File: config.mk
export PLATFORM = asap7
export DESIGN_NAME = lvds_pixel_packer
export DESIGN_NICKNAME = d
export VERILOG_FILES = /design/src/rtl/lvds_pixel_packer.sv
export SDC_FILE = /design/constraint.sdc
export NUM_CORES = 1
export LEC_CHECK = 0
export BUFFER_PORTS_ARGS = -buffer_cell BUFx2_ASAP7_75t_R
export CAP_MARGIN = 15
export CORE_MARGIN = 1.5
export CORE_UTILIZATION = 55
export CORNER = BC
export CTS_CLUSTER_DIAMETER = 5
export DETAILED_ROUTE_END_ITERATION = 6
export PLACE_DENSITY = 0.81
export SLEW_MARGIN = 15
export SYNTH_ARGS = -nofsm -noshare
export SYNTH_HDL_FRONTEND = slang
export SYNTH_SLANG_ARGS = --single-unit
File: constraint.sdc
# times in ps, capacitances in fF
create_clock -name clk -period 632 [get_ports clk]
set_clock_uncertainty 20 [all_clocks]
set_input_delay 31.6 -clock clk [delete_from_list [all_inputs] [get_ports clk]]
set_output_delay 31.6 -clock clk [all_outputs]
set_load 2 [all_outputs]
File: src/rtl/lvds_pixel_packer.sv
// FPD-Link style pixel packer: maps one RGB666 pixel plus syncs onto three 7-bit
// data lanes and a 7-bit clock lane, shifted out MSB first at the 7x bit clock.
module lvds_pixel_packer #(
  parameter logic [6:0]  CLK_PATTERN = 7'b1100011,
  parameter logic        IDLE_HS     = 1'b1,
  parameter logic        IDLE_VS     = 1'b1,
  parameter int unsigned UNDERRUN_W  = 16
) (
  input  logic                  clk,
  input  logic                  rst,
  input  logic                  pix_valid,
  input  logic [5:0]            red,
  input  logic [5:0]            green,
  input  logic [5:0]            blue,
  input  logic                  hsync,
  input  logic                  vsync,
  input  logic                  de,
  output logic                  pix_ready,
  output logic [2:0]            lane_bit,
  output logic                  clk_bit,
  output logic [UNDERRUN_W-1:0] underrun_cnt
);

  localparam logic [2:0] PH_LAST = 3'd6;
  localparam logic [6:0] BLANK2  = {1'b0, IDLE_VS, IDLE_HS, 4'b0000};

  logic [2:0]            r_ph;
  logic                  r_pix_ready;
  logic [6:0]            r_lane0;
  logic [6:0]            r_lane1;
  logic [6:0]            r_lane2;
  logic [6:0]            r_clk_sr;
  logic [UNDERRUN_W-1:0] r_underrun;

  logic [6:0] w_word0;
  logic [6:0] w_word1;
  logic [6:0] w_word2;

  // Underrun substitutes blanking: black pixel, DE low, syncs at their idle levels.
  always_comb begin
    w_word0 = '0;
    w_word1 = '0;
    w_word2 = BLANK2;
    if (pix_valid) begin
      w_word0 = {green[0], red[5:0]};
      w_word1 = {blue[1:0], green[5:1]};
      w_word2 = {de, vsync, hsync, blue[5:2]};
    end
  end

  always_ff @(posedge clk) begin
    if (rst) begin
      r_ph        <= '0;
      r_pix_ready <= 1'b0;
      r_lane0     <= '0;
      r_lane1     <= '0;
      r_lane2     <= BLANK2;
      r_clk_sr    <= CLK_PATTERN;
      r_underrun  <= '0;
    end else begin
      r_ph        <= (r_ph == PH_LAST) ? 3'd0 : r_ph + 3'd1;
      // Registered so the strobe is high exactly while r_ph == PH_LAST.
      r_pix_ready <= (r_ph == PH_LAST - 3'd1);
      if (r_ph == PH_LAST) begin
        r_lane0  <= w_word0;
        r_lane1  <= w_word1;
        r_lane2  <= w_word2;
        r_clk_sr <= CLK_PATTERN;
        if (!pix_valid && !(&r_underrun))
          r_underrun <= r_underrun + UNDERRUN_W'(1);
      end else begin
        r_lane0  <= {r_lane0[5:0], 1'b0};
        r_lane1  <= {r_lane1[5:0], 1'b0};
        r_lane2  <= {r_lane2[5:0], 1'b0};
        r_clk_sr <= {r_clk_sr[5:0], 1'b0};
      end
    end
  end

  assign pix_ready    = r_pix_ready;
  assign lane_bit     = {r_lane2[6], r_lane1[6], r_lane0[6]};
  assign clk_bit      = r_clk_sr[6];
  assign underrun_cnt = r_underrun;

endmodule

File: asap7_excerpts/config.mk
# Some lines of asap7/config.mk
# A value set with ?= is a default, which the design's own settings replace.
export DONT_USE_CELLS          = *x1p*_ASAP7* *xp*_ASAP7*
export DONT_USE_CELLS          += SDF* ICG*
export IO_PLACER_H             ?= M4
export IO_PLACER_V             ?= M5
export PLACE_DENSITY ?= 0.60
export MIN_ROUTING_LAYER       ?= M2
export MIN_CLK_ROUTING_LAYER   ?= M4
export MAX_ROUTING_LAYER       ?= M7
File: asap7_excerpts/tech.lef
# Some lines of asap7/lef/asap7_tech_1x_201209.lef
LAYER M1
  TYPE ROUTING ;
  DIRECTION VERTICAL ;
  PITCH 0.036 ;
  WIDTH 0.018 ;
END M1
LAYER M2
  TYPE ROUTING ;
  DIRECTION HORIZONTAL ;
  WIDTH 0.018 ;
  PITCH 0.045 0.036 ;
END M2
LAYER M3
  TYPE ROUTING ;
  DIRECTION VERTICAL ;
  PITCH 0.036 ;
  WIDTH 0.018 ;
END M3
LAYER M4
  TYPE ROUTING ;
  DIRECTION HORIZONTAL ;
  PITCH 0.048 ;
  WIDTH 0.024 ;
END M4
LAYER M5
  TYPE ROUTING ;
  DIRECTION VERTICAL ;
  PITCH 0.048 ;
  WIDTH 0.024 ;
END M5
LAYER M6
  TYPE ROUTING ;
  DIRECTION HORIZONTAL ;
  PITCH 0.064 ;
  WIDTH 0.032 ;
END M6
LAYER M7
  TYPE ROUTING ;
  DIRECTION VERTICAL ;
  PITCH 0.064 ;
  WIDTH 0.032 ;
  TYPE ROUTING ;
  DIRECTION VERTICAL ;
END M7
# Some lines of asap7/lef/asap7sc7p5t_28_R_1x_220121a.lef
SITE asap7sc7p5t
  CLASS CORE ;
  SIZE 0.054 BY 0.270 ;
END asap7sc7p5t
File: asap7_excerpts/setRC.tcl
# Some lines of asap7/setRC.tcl
# kohm/um and fF/um, for estimates until the routed wires are extracted.
set_layer_rc -layer M2 -resistance 4.62311E-02 -capacitance 1.84542E-01
set_layer_rc -layer M3 -resistance 3.63251E-02 -capacitance 1.53955E-01
set_layer_rc -layer M4 -resistance 2.03083E-02 -capacitance 1.89434E-01
set_layer_rc -layer M5 -resistance 1.93005E-02 -capacitance 1.71593E-01
set_layer_rc -layer M6 -resistance 1.18619E-02 -capacitance 1.76146E-01
set_layer_rc -layer M7 -resistance 1.25311E-02 -capacitance 1.47030E-01
set_wire_rc -signal -resistance 3.23151E-02 -capacitance 1.73323E-01
set_wire_rc -clock -resistance 5.13971E-02 -capacitance 1.44549E-01
File: asap7_excerpts/cells.lib
/* Excerpt of the cell library that the flow read, with its values unchanged. Cells: for some kinds
   of gate, the type with the most instances after synthesis of run 1. It also covers part of the
   worst setup path after layout of run 1. Delay tables are given for some arcs of that path.
   Further tables are examples, with their first few index points only. Units and nominal
   conditions, the same in each file, are given once. Everything else is left out. */
/* asap7/lib/NLDM/asap7sc7p5t_AO_RVT_FF_nldm_211120.lib.gz */
library (asap7sc7p5t_AO_RVT_FF_nldm_211120) {
  delay_model : table_lookup;
  capacitive_load_unit (1,ff);
  leakage_power_unit : "1pW";
  time_unit : "1ps";
  voltage_unit : "1V";
  nom_temperature : 0;
  nom_voltage : 0.77;
  operating_conditions (PVT_0P77V_0C) {
    process : 1;
    temperature : 0;
    voltage : 0.77;
  }
  cell (AO22x1_ASAP7_75t_R) {
    area : 0.13122;
    leakage_power () {
      value : 71.8776;
    }
    pin (Y) {
      direction : output;
      function : "(A1 * A2) + (B1 * B2)";
      max_capacitance : 46.08;
    }
    pin (A1) {
      direction : input;
      capacitance : 0.415121;
      rise_capacitance : 0.415121;
      fall_capacitance : 0.414887;
    }
    pin (A2) {
      direction : input;
      capacitance : 0.451093;
      rise_capacitance : 0.445555;
      fall_capacitance : 0.451093;
    }
    pin (B1) {
      direction : input;
      capacitance : 0.439486;
      rise_capacitance : 0.439486;
      fall_capacitance : 0.434294;
    }
    pin (B2) {
      direction : input;
      capacitance : 0.466129;
      rise_capacitance : 0.466129;
      fall_capacitance : 0.465552;
    }
  }
}
/* asap7/lib/NLDM/asap7sc7p5t_INVBUF_RVT_FF_nldm_220122.lib.gz */
library (asap7sc7p5t_INVBUF_RVT_FF_nldm_211120) {
  cell (BUFx2_ASAP7_75t_R) {
    area : 0.0729;
    leakage_power () {
      value : 86.9786;
    }
    pin (Y) {
      direction : output;
      function : "A";
      max_capacitance : 92.16;
    }
    pin (A) {
      direction : input;
      capacitance : 0.577042;
      rise_capacitance : 0.577042;
      fall_capacitance : 0.576706;
    }
  }
  cell (INVx1_ASAP7_75t_R) {
    area : 0.04374;
    leakage_power () {
      value : 32.6162;
    }
    pin (Y) {
      direction : output;
      function : "!A";
      max_capacitance : 46.08;
    }
    pin (A) {
      direction : input;
      capacitance : 0.683716;
      rise_capacitance : 0.683678;
      fall_capacitance : 0.683716;
    }
  }
}
/* asap7/lib/NLDM/asap7sc7p5t_OA_RVT_FF_nldm_211120.lib.gz */
library (asap7sc7p5t_OA_RVT_FF_nldm_211120) {
  lu_table_template (delay_template_7x7_x1) {
    variable_1 : input_net_transition;
    variable_2 : total_output_net_capacitance;
  }
  cell (OAI21x1_ASAP7_75t_R) {
    area : 0.11664;
    pin (Y) {
      direction : output;
      function : "(!A1 * !A2) + (!B)";
      max_capacitance : 46.08;
      timing () {
        related_pin : "A2";
        timing_sense : negative_unate;
        timing_type : combinational;
        cell_rise (delay_template_7x7_x1) {
          index_1 ("5, 10, 20, 40, 80, 160, 320");
          index_2 ("0.72, 1.44, 2.88, 5.76, 11.52, 23.04, 46.08");
          values ( \
            "7.62249, 9.5004, 13.1941, 20.5259, 35.1274, 64.3086, 122.646", \
            "8.79694, 10.7015, 14.4116, 21.754, 36.3768, 65.5727, 123.861", \
            "10.6223, 12.7978, 16.8088, 24.1873, 38.8103, 68.0325, 126.366", \
            "13.2696, 15.9262, 20.5735, 28.794, 43.4584, 72.717, 131.206", \
            "17.2274, 20.5181, 26.2519, 36.0986, 52.9224, 82.4706, 140.835", \
            "23.354, 27.4966, 34.5892, 46.7621, 66.4664, 100.974, 160.968", \
            "32.9131, 38.2257, 47.4283, 62.7154, 87.3468, 128.026, 197.173" \
          );
        }
      }
    }
    pin (A1) {
      direction : input;
      capacitance : 1.23921;
      rise_capacitance : 1.23921;
      fall_capacitance : 1.22492;
    }
    pin (A2) {
      direction : input;
      capacitance : 1.07892;
      rise_capacitance : 1.07761;
      fall_capacitance : 1.07892;
    }
    pin (B) {
      direction : input;
      capacitance : 1.37889;
      rise_capacitance : 1.37827;
      fall_capacitance : 1.37889;
    }
  }
}
/* asap7/lib/NLDM/asap7sc7p5t_SIMPLE_RVT_FF_nldm_211120.lib.gz */
library (asap7sc7p5t_SIMPLE_RVT_FF_nldm_250407) {
  lu_table_template (delay_template_7x7) {
    variable_1 : input_net_transition;
    variable_2 : total_output_net_capacitance;
  }
  cell (NOR2x1_ASAP7_75t_R) {
    area : 0.08748;
    cell_leakage_power : 45.8729;
    leakage_power () {
      value : 45.8729;
    }
    pin (Y) {
      direction : output;
      function : "(!A * !B)";
      max_capacitance : 46.08;
    }
    pin (A) {
      direction : input;
      capacitance : 1.08944;
      rise_capacitance : 1.05275;
      fall_capacitance : 1.08944;
    }
    pin (B) {
      direction : input;
      capacitance : 1.10419;
      rise_capacitance : 1.10419;
      fall_capacitance : 1.10223;
    }
  }
  cell (OR5x1_ASAP7_75t_R) {
    area : 0.11664;
    pin (Y) {
      direction : output;
      function : "(A) + (B) + (C) + (D) + (E)";
      max_capacitance : 46.08;
      timing () {
        related_pin : "A";
        timing_sense : positive_unate;
        timing_type : combinational;
        cell_fall (delay_template_7x7) {
          index_1 ("5, 10, 20, 40, 80, 160, 320");
          index_2 ("0.72, 1.44, 2.88, 5.76, 11.52, 23.04, 46.08");
          values ( \
            "24.8194, 27.9999, 33.1568, 41.6579, 56.3827, 83.6684, 137.092", \
            "25.8202, 29.002, 34.1527, 42.6577, 57.3906, 84.6676, 138.089", \
            "28.3299, 31.511, 36.6507, 45.1517, 59.8698, 87.1713, 140.596", \
            "33.325, 36.5633, 41.723, 50.2192, 64.9971, 92.2677, 145.692", \
            "40.8286, 43.9722, 49.1674, 57.8134, 72.8704, 100.342, 153.745", \
            "52.126, 55.4229, 60.6812, 69.2225, 84.1494, 111.89, 165.642", \
            "69.5679, 73.1669, 78.7508, 87.554, 102.501, 129.991, 183.79" \
          );
        }
      }
    }
    pin (A) {
      direction : input;
      capacitance : 0.56734;
      rise_capacitance : 0.56734;
      fall_capacitance : 0.565436;
    }
    pin (B) {
      direction : input;
      capacitance : 0.522478;
      rise_capacitance : 0.511084;
      fall_capacitance : 0.522478;
    }
    pin (C) {
      direction : input;
      capacitance : 0.520474;
      rise_capacitance : 0.508527;
      fall_capacitance : 0.520474;
    }
    pin (D) {
      direction : input;
      capacitance : 0.52088;
      rise_capacitance : 0.508005;
      fall_capacitance : 0.52088;
    }
    pin (E) {
      direction : input;
      capacitance : 0.561649;
      rise_capacitance : 0.547954;
      fall_capacitance : 0.561649;
    }
  }
}
/* asap7/lib/NLDM/asap7sc7p5t_SEQ_RVT_FF_nldm_220123.lib */
library (asap7sc7p5t_SEQ_RVT_FF_nldm_220123) {
  power_lut_template (passive_power_template_7x1) {
    variable_1 : input_transition_time;
  }
  cell (DFFHQNx1_ASAP7_75t_R) {
    area : 0.2916;
    leakage_power () {
      value : 150.698;
    }
    pin (QN) {
      direction : output;
      function : "IQN";
      max_capacitance : 46.08;
    }
    pin (CLK) {
      direction : input;
      capacitance : 0.52201;
      rise_capacitance : 0.517449;
      fall_capacitance : 0.52201;
      internal_power () {
        when : "(!D * !QN)";
        fall_power (passive_power_template_7x1) {
          index_1 ("5, 10");
          values ( \
            "0.729938, 0.724046" \
          );
        }
      }
    }
    pin (D) {
      direction : input;
      capacitance : 0.62135;
      rise_capacitance : 0.62135;
      fall_capacitance : 0.619256;
    }
    ff (IQN,IQNN) {
      clocked_on : "CLK";
      next_state : "!D";
    }
  }
}
Yosys cells after proc, flatten, opt, wreduce, memory -nomap -nowiden
Index checks and enable logic that the tools add are counted.

word-level totals
  flip-flop bits (word level) = 48
  bits of input ports = 24
  output and inout port bits = 21

cells by class
  $add $sub $neg = 2
  equality and inequality tests = 2
  multiplexer cells = 7
  bitwise gates (word level) = 2
  reduce and logical (&&, ||, !) cells = 7

operators by type and width
  operator                                                          count
  7-bit 2-to-1 mux                                                  6
  16-bit by 1-bit adder with 16-bit output (second input constant)  1
  16-bit AND reduction                                              1
  3-bit == test (second input constant)                             2
  3-bit by 1-bit adder with 3-bit output (second input constant)    1
  3-bit OR reduction                                                1
  1-bit zero test                                                   2
  1-bit NOT                                                         2
  2-bit AND reduction                                               1
  2-bit OR reduction                                                1
  1-bit logical AND                                                 1
  1-bit 2-to-1 mux                                                  1

Depth between registers and ports, before layout
Gate-level depths: netlist of run 1.

  depth after elaboration = 4
  gate-level depth with buffers = 7

Least setup slack after synthesis of run 1
Ideal clock, no wire load.

  path kind = register to register
  start point = reg r_underrun[0], in the netlist underrun_cnt[0]
  end point = reg r_underrun[11], in the netlist underrun_cnt[11]
  library setup time = 15.2 ps
  arrival time = 189.2 ps
  path slack = 407.6 ps
  cell stages (with the launch flop) = 7
  path buffers = 1
  period minus slack after synthesis = 224.4 ps
  path through = DFFHQNx1 > OR5x1 > OR2x2 > OR5x1 > BUFx6f > OAI21x1 > OA211x2

between the ends
  cells in the longest elaborated chain, start to end = 4
  elaborated cells between the ends (all ways) = 5
  those cells by class = add/sub (1); reduce/logical (4)

RTL lines
  element                                                                                           RTL line  text
  start, declared                                                                                   33        logic [UNDERRUN_W-1:0] r_underrun;
  start signal, assigned                                                                            70        r_underrun <= r_underrun + UNDERRUN_W'(1);
  parallel branches: the longest is 4 deep, another holds 16-bit by 1-bit adder with 16-bit output  n/a

Several ways; the timed one is not identified.
A chain may end at the register's enable or synchronous reset.

Final worst setup path of run 1
  start point = reg r_underrun[0], in the netlist underrun_cnt[0]
  end point = reg r_underrun[9], in the netlist underrun_cnt[9]

The elaborated chain is that of the path after synthesis.

Cells and area after synthesis of run 1, for the excerpt's cell types
cells by type
  cell type         count  area of all instances (µm²)
  DFFHQNx1          48     13.997
  INVx1             47     2.056
  AO22x1            16     2.100
  NOR2x1            10     0.875
  BUFx2             9      0.656
  OAI21x1           5      0.583
  OR5x1             4      0.467
  other types (22)  61     6.648
  all cells         200    27.381

Worst setup path after layout of run 1, arc by arc
Loads are pin plus wire capacitance. Wire resistance can move a delay away from a plain table lookup.

start of the path
  path kind = register to register
  clock arrival at the launching flip-flop = 39.7 ps

arcs
  cell type  timing arc  transitions   wire delay to the input (ps)  input transition (ps)  fanout  output load (fF)  cell delay (ps)  output arrival (ps)
  DFFHQNx1   CLK to QN   rise to fall  0.0                           28.8                   6       5.36              55.0             94.7
  OR5x1      A to Y      fall to fall  0.3                           37.7                   5       4.23              44.9             139.9
  OR2x2      B to Y      fall to fall  0.4                           31.0                   3       2.12              24.4             164.7
  OR5x1      C to Y      fall to fall  0.2                           10.4                   8       7.99              52.8             217.7
  OAI21x1    A2 to Y     fall to rise  0.8                           49.7                   1       0.63              13.9             232.3
  OA211x2    B to Y      rise to rise  0.1                           16.9                   1       0.70              21.0             253.4

at the end point
  arrival time = 253.4 ps
  required time = 645.1 ps
  path slack = 391.7 ps

==> impl_metrics.ini, run 1 <==
[run_status]
status = finished clean

[synth]
syn_nets = 224
synth_seq_cells = 48
synth-compound-area-share_pct = 16.7
synthAdderAreaFrac_pct = 0
synthDistinctLibCells = 29
yosys_warnings = 1
netlist_area_um2 = 27.4
ys_top_cells_by_area = DFFHQNx1, AO22x1, INVx1, NOR2x1, XNOR2x2
synth_top_area_cell = DFFHQNx1
synth_flop_cell = DFFHQNx1
postSynthAreaPerCell_um2 = 0.137
syn_inst = 200
synth_comb_area_leader = simple AND/OR/NAND/NOR gates
synth_simple_gate_area_share_pct = 18.3
async_reset_ff_share_pct = 0
synth-xor-area-share_pct = 2.93
ys_seq_area_share_pct = 51.1
synthDominantCellAreaShare_pct = 51.1

[layout]
drive_gt1_share_pct = 43.2
layout.nets = 309
syn_to_final_growth_pct = 27.7
n_antenna_cell = 0
final_util_pct = 73.8
final_cell_mix = BUFx2, DFFHQNx1, INVx1
final_common_cell = BUFx2

[floorplan]
io_pins = 45
dieWidth_um = 10.1
placementRows = 25
core_area_um2 = 47.4
fp.dieH_um = 10.1
initial_core_util_pct = 57.8
die-area_um2 = 101

[route]
via_count = 1903
firstDrtPassIters = 4
drt_iter0_markers = 15
ant_nets = 0
m3_length_um = 206
via_per_inst = 5.68
drcViolationCount = 0
wl_um = 458
m4_length_um = 29
routedLengthm2_um = 186
wl_per_cell_um = 1.37

[global_route]
grt_pass1_wl_um = 763
grt_pass1_vias = 1872
grt_max_degree = 23
overflow = 0
grt_use_total_pct = 5.86

[sta]
fin_crit_ps = 240
max_freq_mhz = 4160
post-route-period-util_pct = 38.0
tns_ps = 0
slew_headroom_pct = 65.0
hold_viol = 0
slew_violations = 0
finalSetupViolations = 0
tightest_slew_ps = 112
rsz0062_at_grt = no

[worst_setup_path]
critPathArrivalTime_ps = 253
slowest_delay_ps = 55
crit_path_end_kind = flip-flop
critPathKind = reg -> reg
cp.required_ps = 645
path_max_fanout = 8
start_kind = flip-flop
cp_cell_sequence = OR5x1 > OR2x2 > OR5x1 > OAI21x1 > OA211x2
cpMaxStageDelayCell = DFFHQNx1
cp_common_cell = OR5x1

[power]
cellPowerDensity_nw_per_um2 = 5320
peakVddDrop_mv = 1.52
power_leakage_nw = 19.9

[clock_network]
cts_resized = 0
numClockSinks = 48
cts_root_buffer = BUFx2
insertion_delay_ps = 41
ctsHtreeMaxLevel = 2
cts_inserted_buffers = 5
cts_setup_buffers = 0
cts_max_path_buffers = 2
cts_tree = built
clk_pin_slew_worst_paths_ps = 31
cts_hold_buf = 45

[placed_design]
dpl.hpwl_um = 320
place_congestion = 0.506
io_buffers = 44

[run]
cap_violations = 0

[min_path]
hold_class = in -> reg
-- metal layers --
layer	track usage, %	vias to the layer above	part of all wire (%)
M1	-	813	-
M2	12.4	973	41
M3	11.1	86	45
M4	2.27	31	6.3
M5	2.90	0	7.9
M6	0	0	0
M7	0	-	0
-- per-stage QoR --
step	total power [W]	instance area (µm²)	hold WS, ps	setup WS [ps]	std cells
global placement	0.000132	31.1	10.5	396	283
finish	0.000186	35.0	3.54	392	335
CTS	0.000187	35.0	2.66	393	335
detailed placement	0.000132	31.1	10.6	393	283
floorplan	0.000129	27.4	10.4	408	200
global route	0.000190	35.0	0.984	386	335
-- power by group --
group / internal, W / total [W] / leakage, nW / switching, W
Sequential: 0.000116 / 0.000118 / 7.76 / 0.00000160
Combinational: 0.00000966 / 0.0000164 / 11.8 / 0.00000668
Clock: 0.0000160 / 0.0000523 / 0.386 / 0.0000362
Total: 0.000142 / 0.000186 / 19.9 / 0.0000445
-- sequential cells by signal, indices dropped and copies added (netlist names) --
register,flops
r_ph,3
underrun_cnt,16
r_lane1,7
r_lane0,7
r_clk_sr,7
r_lane2,7
pix_ready,1
-- synthesized netlist by cell type (4+ instances only) --
master	number
DFFHQNx1	48
INVx1	47
AO22x1	16
NOR2x1	10
BUFx2	9
AND2x2	8
AND3x1	7
NAND2x1	5
OAI21x1	5
XNOR2x2	5
OA211x2	4
OA21x2	4
OR3x1	4
OR4x1	4
OR5x1	4
-- worst max-delay path, delay by kind of cell, from the launching register on --
kind	cells	cell delay (ps)
compound gates	2	35
flops	1	55
simple gates	3	122
-- area by class of cell --
type	count	area [µm²]
Timing Repair Buffer	89	6.49
Fill cell	245	12.4
Multi-Input combinational cell	94	10.4
Tap cell	50	1.46
Clock buffer	6	0.481
Clock inverter	1	0.102
Inverter	47	2.06
Sequential cell	48	14.0
-- kinds of logic (layout without fill, tap and decap cells) --
| kind of cell | Yosys count | after routing |
|---|---|---|
| AOI/OAI and AO/OA | 37 | 37 |
| and+or+nand+nor | 52 | 52 |
| DFF | 48 | 48 |
| buffers and inverters | 58 | 143 |
| xor gates and xnor gates | 5 | 5 |
-- final timing paths --
check,to,from,slack (ps),depth (start not counted)
worst min-delay path,r_lane0[1]$_SDFF_PP0_,red[1],4,4
worst min register to register,r_clk_sr[5]$_SDFF_PP1_,r_clk_sr[4]$_SDFF_PP0_,10,1
worst max register to register,underrun_cnt[9]$_SDFFE_PP0P_,underrun_cnt[0]$_SDFFE_PP0P_,392,5
worst max-delay path,underrun_cnt[9]$_SDFFE_PP0P_,underrun_cnt[0]$_SDFFE_PP0P_,392,5
No activity file was read; power rests on OpenSTA's default activity.
==> inputs of run 2 (changes only) <==
--- a/config.mk
+++ b/config.mk
@@ -8,11 +8,11 @@
 export BUFFER_PORTS_ARGS = -buffer_cell BUFx2_ASAP7_75t_R
 export CAP_MARGIN = 15
 export CORE_MARGIN = 1.5
-export CORE_UTILIZATION = 55
+export CORE_UTILIZATION = 49
 export CORNER = BC
 export CTS_CLUSTER_DIAMETER = 5
 export DETAILED_ROUTE_END_ITERATION = 6
-export PLACE_DENSITY = 0.81
+export PLACE_DENSITY = 0.77
 export SLEW_MARGIN = 15
 export SYNTH_ARGS = -nofsm -noshare
 export SYNTH_HDL_FRONTEND = slang
==> constraint.sdc (replaced) <==
# times in ps, capacitances in fF
create_clock -name clk -period 213 [get_ports clk]
set_clock_uncertainty 20 [all_clocks]
set_input_delay 10.65 -clock clk [delete_from_list [all_inputs] [get_ports clk]]
set_output_delay 10.65 -clock clk [all_outputs]
set_load 2 [all_outputs]
==> impl_metrics.ini, run 2 (synthesis results as in run 1) <==
[min_path]
hold_class = in -> reg
holdPathEnd = underrun_cnt[0]$_SDFFE_PP0P_
hp-start = pix_valid
hold_depth = 5

[route]
drcViolationCount = 0
m3_length_um = 347
wl_um = 635
drt_iter0_markers = 55
firstDrtPassIters = 3
top_layer = M5
ant_nets = 0
via_per_inst = 5.56
routedLengthm2_um = 212
wl_per_cell_um = 1.55
via_count = 2274
m4_length_um = 36

[sta]
max_freq_mhz = 4730
post-route-period-util_pct = 99.2
hold_viol = 0
rsz0062_at_grt = yes
tightest_slew_ps = 45.4
slew_headroom_pct = 85.8
tns_ps = 0
finalSetupViolations = 0
slew_violations = 0
fin_crit_ps = 211

[clock_network]
numClockSinks = 48
clk_pin_slew_worst_paths_ps = 33
cts_tree = built
cts_inserted_buffers = 5
cts_max_path_buffers = 2
cts_root_buffer = BUFx2
insertion_delay_ps = 42
ctsHtreeMaxLevel = 2

[layout]
drive_gt1_share_pct = 55.2
final_common_cell = BUFx2
n_antenna_cell = 0
largest_reg_flops = 16
design_area_um2 = 40.6
layout.nets = 378
final_cell_mix = BUFx2, INVx1, DFFHQNx1
syn_to_final_growth_pct = 48.2
final_util_pct = 74.7

[placed_design]
place_congestion = 0.510
placed_area_um2 = 33.3
io_buffers = 44
dpl.hpwl_um = 358

[worst_setup_path]
r2r-start = underrun_cnt[3]$_SDFFE_PP0P_
r2r_end = underrun_cnt[14]$_SDFFE_PP0P_
path_max_fanout = 4
start_kind = flip-flop
r2r_cells = 5
critPathKind = reg -> reg
rrSetupSlack_ps = 2
cp.required_ps = 227
critPathArrivalTime_ps = 225
crit_path_end_kind = flip-flop

[floorplan]
dieWidth_um = 10.5
initial_core_util_pct = 50.4
placementRows = 27
fp.dieH_um = 10.5
die-area_um2 = 110
io_pins = 45
core_area_um2 = 54.3

[power]
cellPowerDensity_nw_per_um2 = 14300
finalPower_w = 0.000581
peakVddDrop_mv = 4.02
power_leakage_nw = 26.0

[global_route]
grt_use_total_pct = 7.24
grt_pass1_vias = 2259
grt_max_degree = 22
grt_pass1_wl_um = 1010
overflow = 0

[run]
cap_violations = 0

[run_status]
status = finished clean
-- run 2: routing by layer --
metal	global-route usage [%]	vias to the layer above
M6	0	0
M3	16.3	108
M5	3.40	0
M2	13.2	1182
M4	2.01	32
M7	0	-
M1	-	952
-- run 2: worst max path at each step --
stage | from | endpoint | cells past startpoint
detailed placement | underrun_cnt[3]$_SDFFE_PP0P_ | underrun_cnt[8]$_SDFFE_PP0P_ | 6
global route | underrun_cnt[4]$_SDFFE_PP0P_ | underrun_cnt[14]$_SDFFE_PP0P_ | 5
finish | underrun_cnt[3]$_SDFFE_PP0P_ | underrun_cnt[14]$_SDFFE_PP0P_ | 5
CTS | underrun_cnt[3]$_SDFFE_PP0P_ | underrun_cnt[8]$_SDFFE_PP0P_ | 6
floorplan | underrun_cnt[0]$_SDFFE_PP0P_ | underrun_cnt[11]$_SDFFE_PP0P_ | 6
global placement | underrun_cnt[0]$_SDFFE_PP0P_ | underrun_cnt[8]$_SDFFE_PP0P_ | 6
-- run 2: area by class of cell --
class,count,area [µm²]
flip-flops and latches,48,14.0
clock inverters,2,0.175
inverters,47,2.06
multi-input cells,94,10.4
repair buffers,158,11.9
well taps,54,1.57
clock buffers,6,0.481
fillers,261,13.7
-- run 2: critical path, cell delays in order, from the launching register on --
cell and delay [ps]:
DFFHQNx1 43, OR5x1 40, OR4x1 37, OR4x1 33
NAND2x1 9, AND3x2 20
-- run 2: timing repair --
item	in CTS	in global routing
resized for setup	0	2
setup buffers	0	1
hold buffers	89	0
endpoints found under the setup margin	0	6
hold endpoints to repair	41	0
-- run 2: where the power goes --
group	switching, W	internal, W
logic	0.0000267	0.0000404
clock network	0.000116	0.0000506
registers	0.00000310	0.000344
total	0.000146	0.000435
-- run 2: stage by stage --
stage	hold slack [ps]	setup WS [ps]	std cells
2_1_floorplan	-6.93	-8.73	200
3_3_place_gp	4.79	3.51	311
3_5_place_dp	4.99	-0.612	311
4_1_cts	3.67	1.47	408
5_1_grt	0.595	-1.10	409
6_report	2.27	1.80	409
==> inputs of run 3 (changes only) <==
--- a/config.mk
+++ b/config.mk
@@ -8,11 +8,10 @@
 export BUFFER_PORTS_ARGS = -buffer_cell BUFx2_ASAP7_75t_R
 export CAP_MARGIN = 15
 export CORE_MARGIN = 1.5
-export CORE_UTILIZATION = 49
+export CORE_UTILIZATION = 38
 export CORNER = BC
 export CTS_CLUSTER_DIAMETER = 5
 export DETAILED_ROUTE_END_ITERATION = 6
-export PLACE_DENSITY = 0.77
 export SLEW_MARGIN = 15
 export SYNTH_ARGS = -nofsm -noshare
 export SYNTH_HDL_FRONTEND = slang
==> impl_metrics.ini, run 3 (synthesis results as in run 1) <==
[run_status]
status = finished clean

[route]
ant_nets = 0
m4_length_um = 28
via_per_inst = 5.30
wl_um = 590
drt_iter0_markers = 47
drcViolationCount = 0
via_count = 2228
m3_length_um = 311
firstDrtPassIters = 4
routedLengthm2_um = 221
wl_per_cell_um = 1.40
top_layer = M5

[worst_setup_path]
crit_path_end_kind = flip-flop
path_max_fanout = 4
cp.required_ps = 227
slowest_delay_ps = 42
rrSetupSlack_ps = 4
r2r-start = underrun_cnt[4]$_SDFFE_PP0P_
cpMaxStageDelayCell = DFFHQNx1
cp_common_cell = OR4x1
start_kind = flip-flop
critPathKind = reg -> reg
r2r_cells = 6
critPathArrivalTime_ps = 223
r2r_end = underrun_cnt[14]$_SDFFE_PP0P_
cp_cell_sequence = OR5x1 > BUFx3 > OR4x1 > OR4x1 > NAND2x1 > AND3x2

[floorplan]
fp.dieH_um = 11.5
die-area_um2 = 132
initial_core_util_pct = 40.1
io_pins = 45
placementRows = 30
core_area_um2 = 68.2
dieWidth_um = 11.5

[layout]
final_common_cell = BUFx2
largest_reg_flops = 16
drive_gt1_share_pct = 55.3
design_area_um2 = 41.4
n_antenna_cell = 0
syn_to_final_growth_pct = 51.2
final_cell_mix = BUFx2, INVx1, DFFHQNx1
layout.nets = 383

[global_route]
grt_use_total_pct = 5.75
grt_pass1_wl_um = 1010
overflow = 0
grt_max_degree = 22
grt_pass1_vias = 2277

[power]
seq_power_share_pct = 60.1
sw_frac_of_total_pct = 25.9
switchingPower_w = 0.000150
peakVddDrop_mv = 5.33
cellPowerDensity_nw_per_um2 = 14000
combPwrFrac_pct = 11.5
clkPwrFrac_pct = 28.5
power_leakage_nw = 26.8
intPower_w = 0.000428

[sta]
tns_ps = 0
slew_headroom_pct = 84.9
max_freq_mhz = 4790
fin_crit_ps = 209
tightest_slew_ps = 48.2
hold_viol = 0
post-route-period-util_pct = 98.0
finalSetupViolations = 0
slew_violations = 0

[clock_network]
clk_pin_slew_worst_paths_ps = 35
numClockSinks = 48
ctsHtreeMaxLevel = 2
cts_max_path_buffers = 2
cts_inserted_buffers = 5
cts_root_buffer = BUFx2
cts_resized = 0
insertion_delay_ps = 43
cts_tree = built

[min_path]
holdPathEnd = r_lane0[6]$_SDFF_PP0_
hp-start = green[0]
hold_depth = 6
hold_class = in -> reg

[placed_design]
dpl.hpwl_um = 393
place_congestion = 0.510
io_buffers = 44
placed_area_um2 = 34.0

[run]
cap_violations = 0
## run 3: cell types whose count changed in the layout (fill, tap and decap cells not counted), sizes merged
| cell | delta |
|---|---|
| BUF | +4 |
| CKINVDC | +1 |
## run 3: per-layer routing
metal | up-vias | global-route usage [%]
M1 | 962 | -
M2 | 1141 | 11.4
M3 | 88 | 12.8
M4 | 37 | 1.70
M5 | 0 | 1.82
M6 | 0 | 0
M7 | - | 0
## run 3: repair_timing
| item | CTS | global route |
|---|---|---|
| endpoints found under the hold margin | 41 | 0 |
| endpoints found under the setup margin | 1 | 3 |
| cloned | 0 | 0 |
| setup buffers | 0 | 1 |
| pin swaps | 1 | 2 |
| hold buffers | 89 | 0 |
## run 3: critical path: cells and delay by family, from the launching register on
family	cells	cell delay, ps
DFF	1	42
and+or+nand+nor	5	121
buffers and inverters	1	18
## run 3: power by group through the flow
| stage | registers (W) | clock network (W) | logic (W) |
|---|---|---|---|
| final | 0.000347 | 0.000164 | 0.0000662 |
| after global routing | 0.000348 | 0.000177 | 0.0000697 |
| after CTS | 0.000347 | 0.000168 | 0.0000655 |
| after detailed placement | 0.000360 | 0 | 0.0000371 |
| after global placement | 0.000360 | 0 | 0.0000370 |
| after floorplan | 0.000362 | 0 | 0.0000197 |
## run 3: worst max-delay path by stage
stage / start / endpoint / slack (ps) / cells past startpoint
after floorplan: underrun_cnt[0]$_SDFFE_PP0P_ / underrun_cnt[11]$_SDFFE_PP0P_ / -9 / 6
after global placement: underrun_cnt[0]$_SDFFE_PP0P_ / underrun_cnt[14]$_SDFFE_PP0P_ / 0.7 / 6
after detailed placement: underrun_cnt[0]$_SDFFE_PP0P_ / underrun_cnt[14]$_SDFFE_PP0P_ / 0.2 / 6
after CTS: underrun_cnt[0]$_SDFFE_PP0P_ / underrun_cnt[12]$_SDFFE_PP0P_ / 1 / 7
after global routing: underrun_cnt[4]$_SDFFE_PP0P_ / underrun_cnt[12]$_SDFFE_PP0P_ / -0.4 / 7
final: underrun_cnt[4]$_SDFFE_PP0P_ / underrun_cnt[14]$_SDFFE_PP0P_ / 4 / 6
## run 3: area by class of cell
| class | count | area [µm²] |
|---|---|---|
| flip-flops and latches | 48 | 14.0 |
| multi-input cells | 94 | 10.4 |
| inverters | 47 | 2.06 |
| repair buffers | 163 | 12.4 |
| clock inverters | 3 | 0.467 |
| well taps | 60 | 1.75 |
| clock buffers | 5 | 0.365 |
| fillers | 359 | 26.8 |
## run 3: metrics by stage
step / setup WS [ps] / util (%) / std cells / power, W / hold slack, ps
2_1_floorplan: -8.73 / - / 200 / 0.000381 / -6.93
4_1_cts: 1.14 / 60.6 / 419 / 0.000581 / 2.59
6_report: 4.29 / 60.7 / 420 / 0.000578 / 4.41
3_3_place_gp: 0.748 / 49.8 / 322 / 0.000397 / 4.79
5_1_grt: -0.350 / 60.7 / 420 / 0.000594 / 3.35
3_5_place_dp: 0.160 / 49.8 / 322 / 0.000397 / 4.97
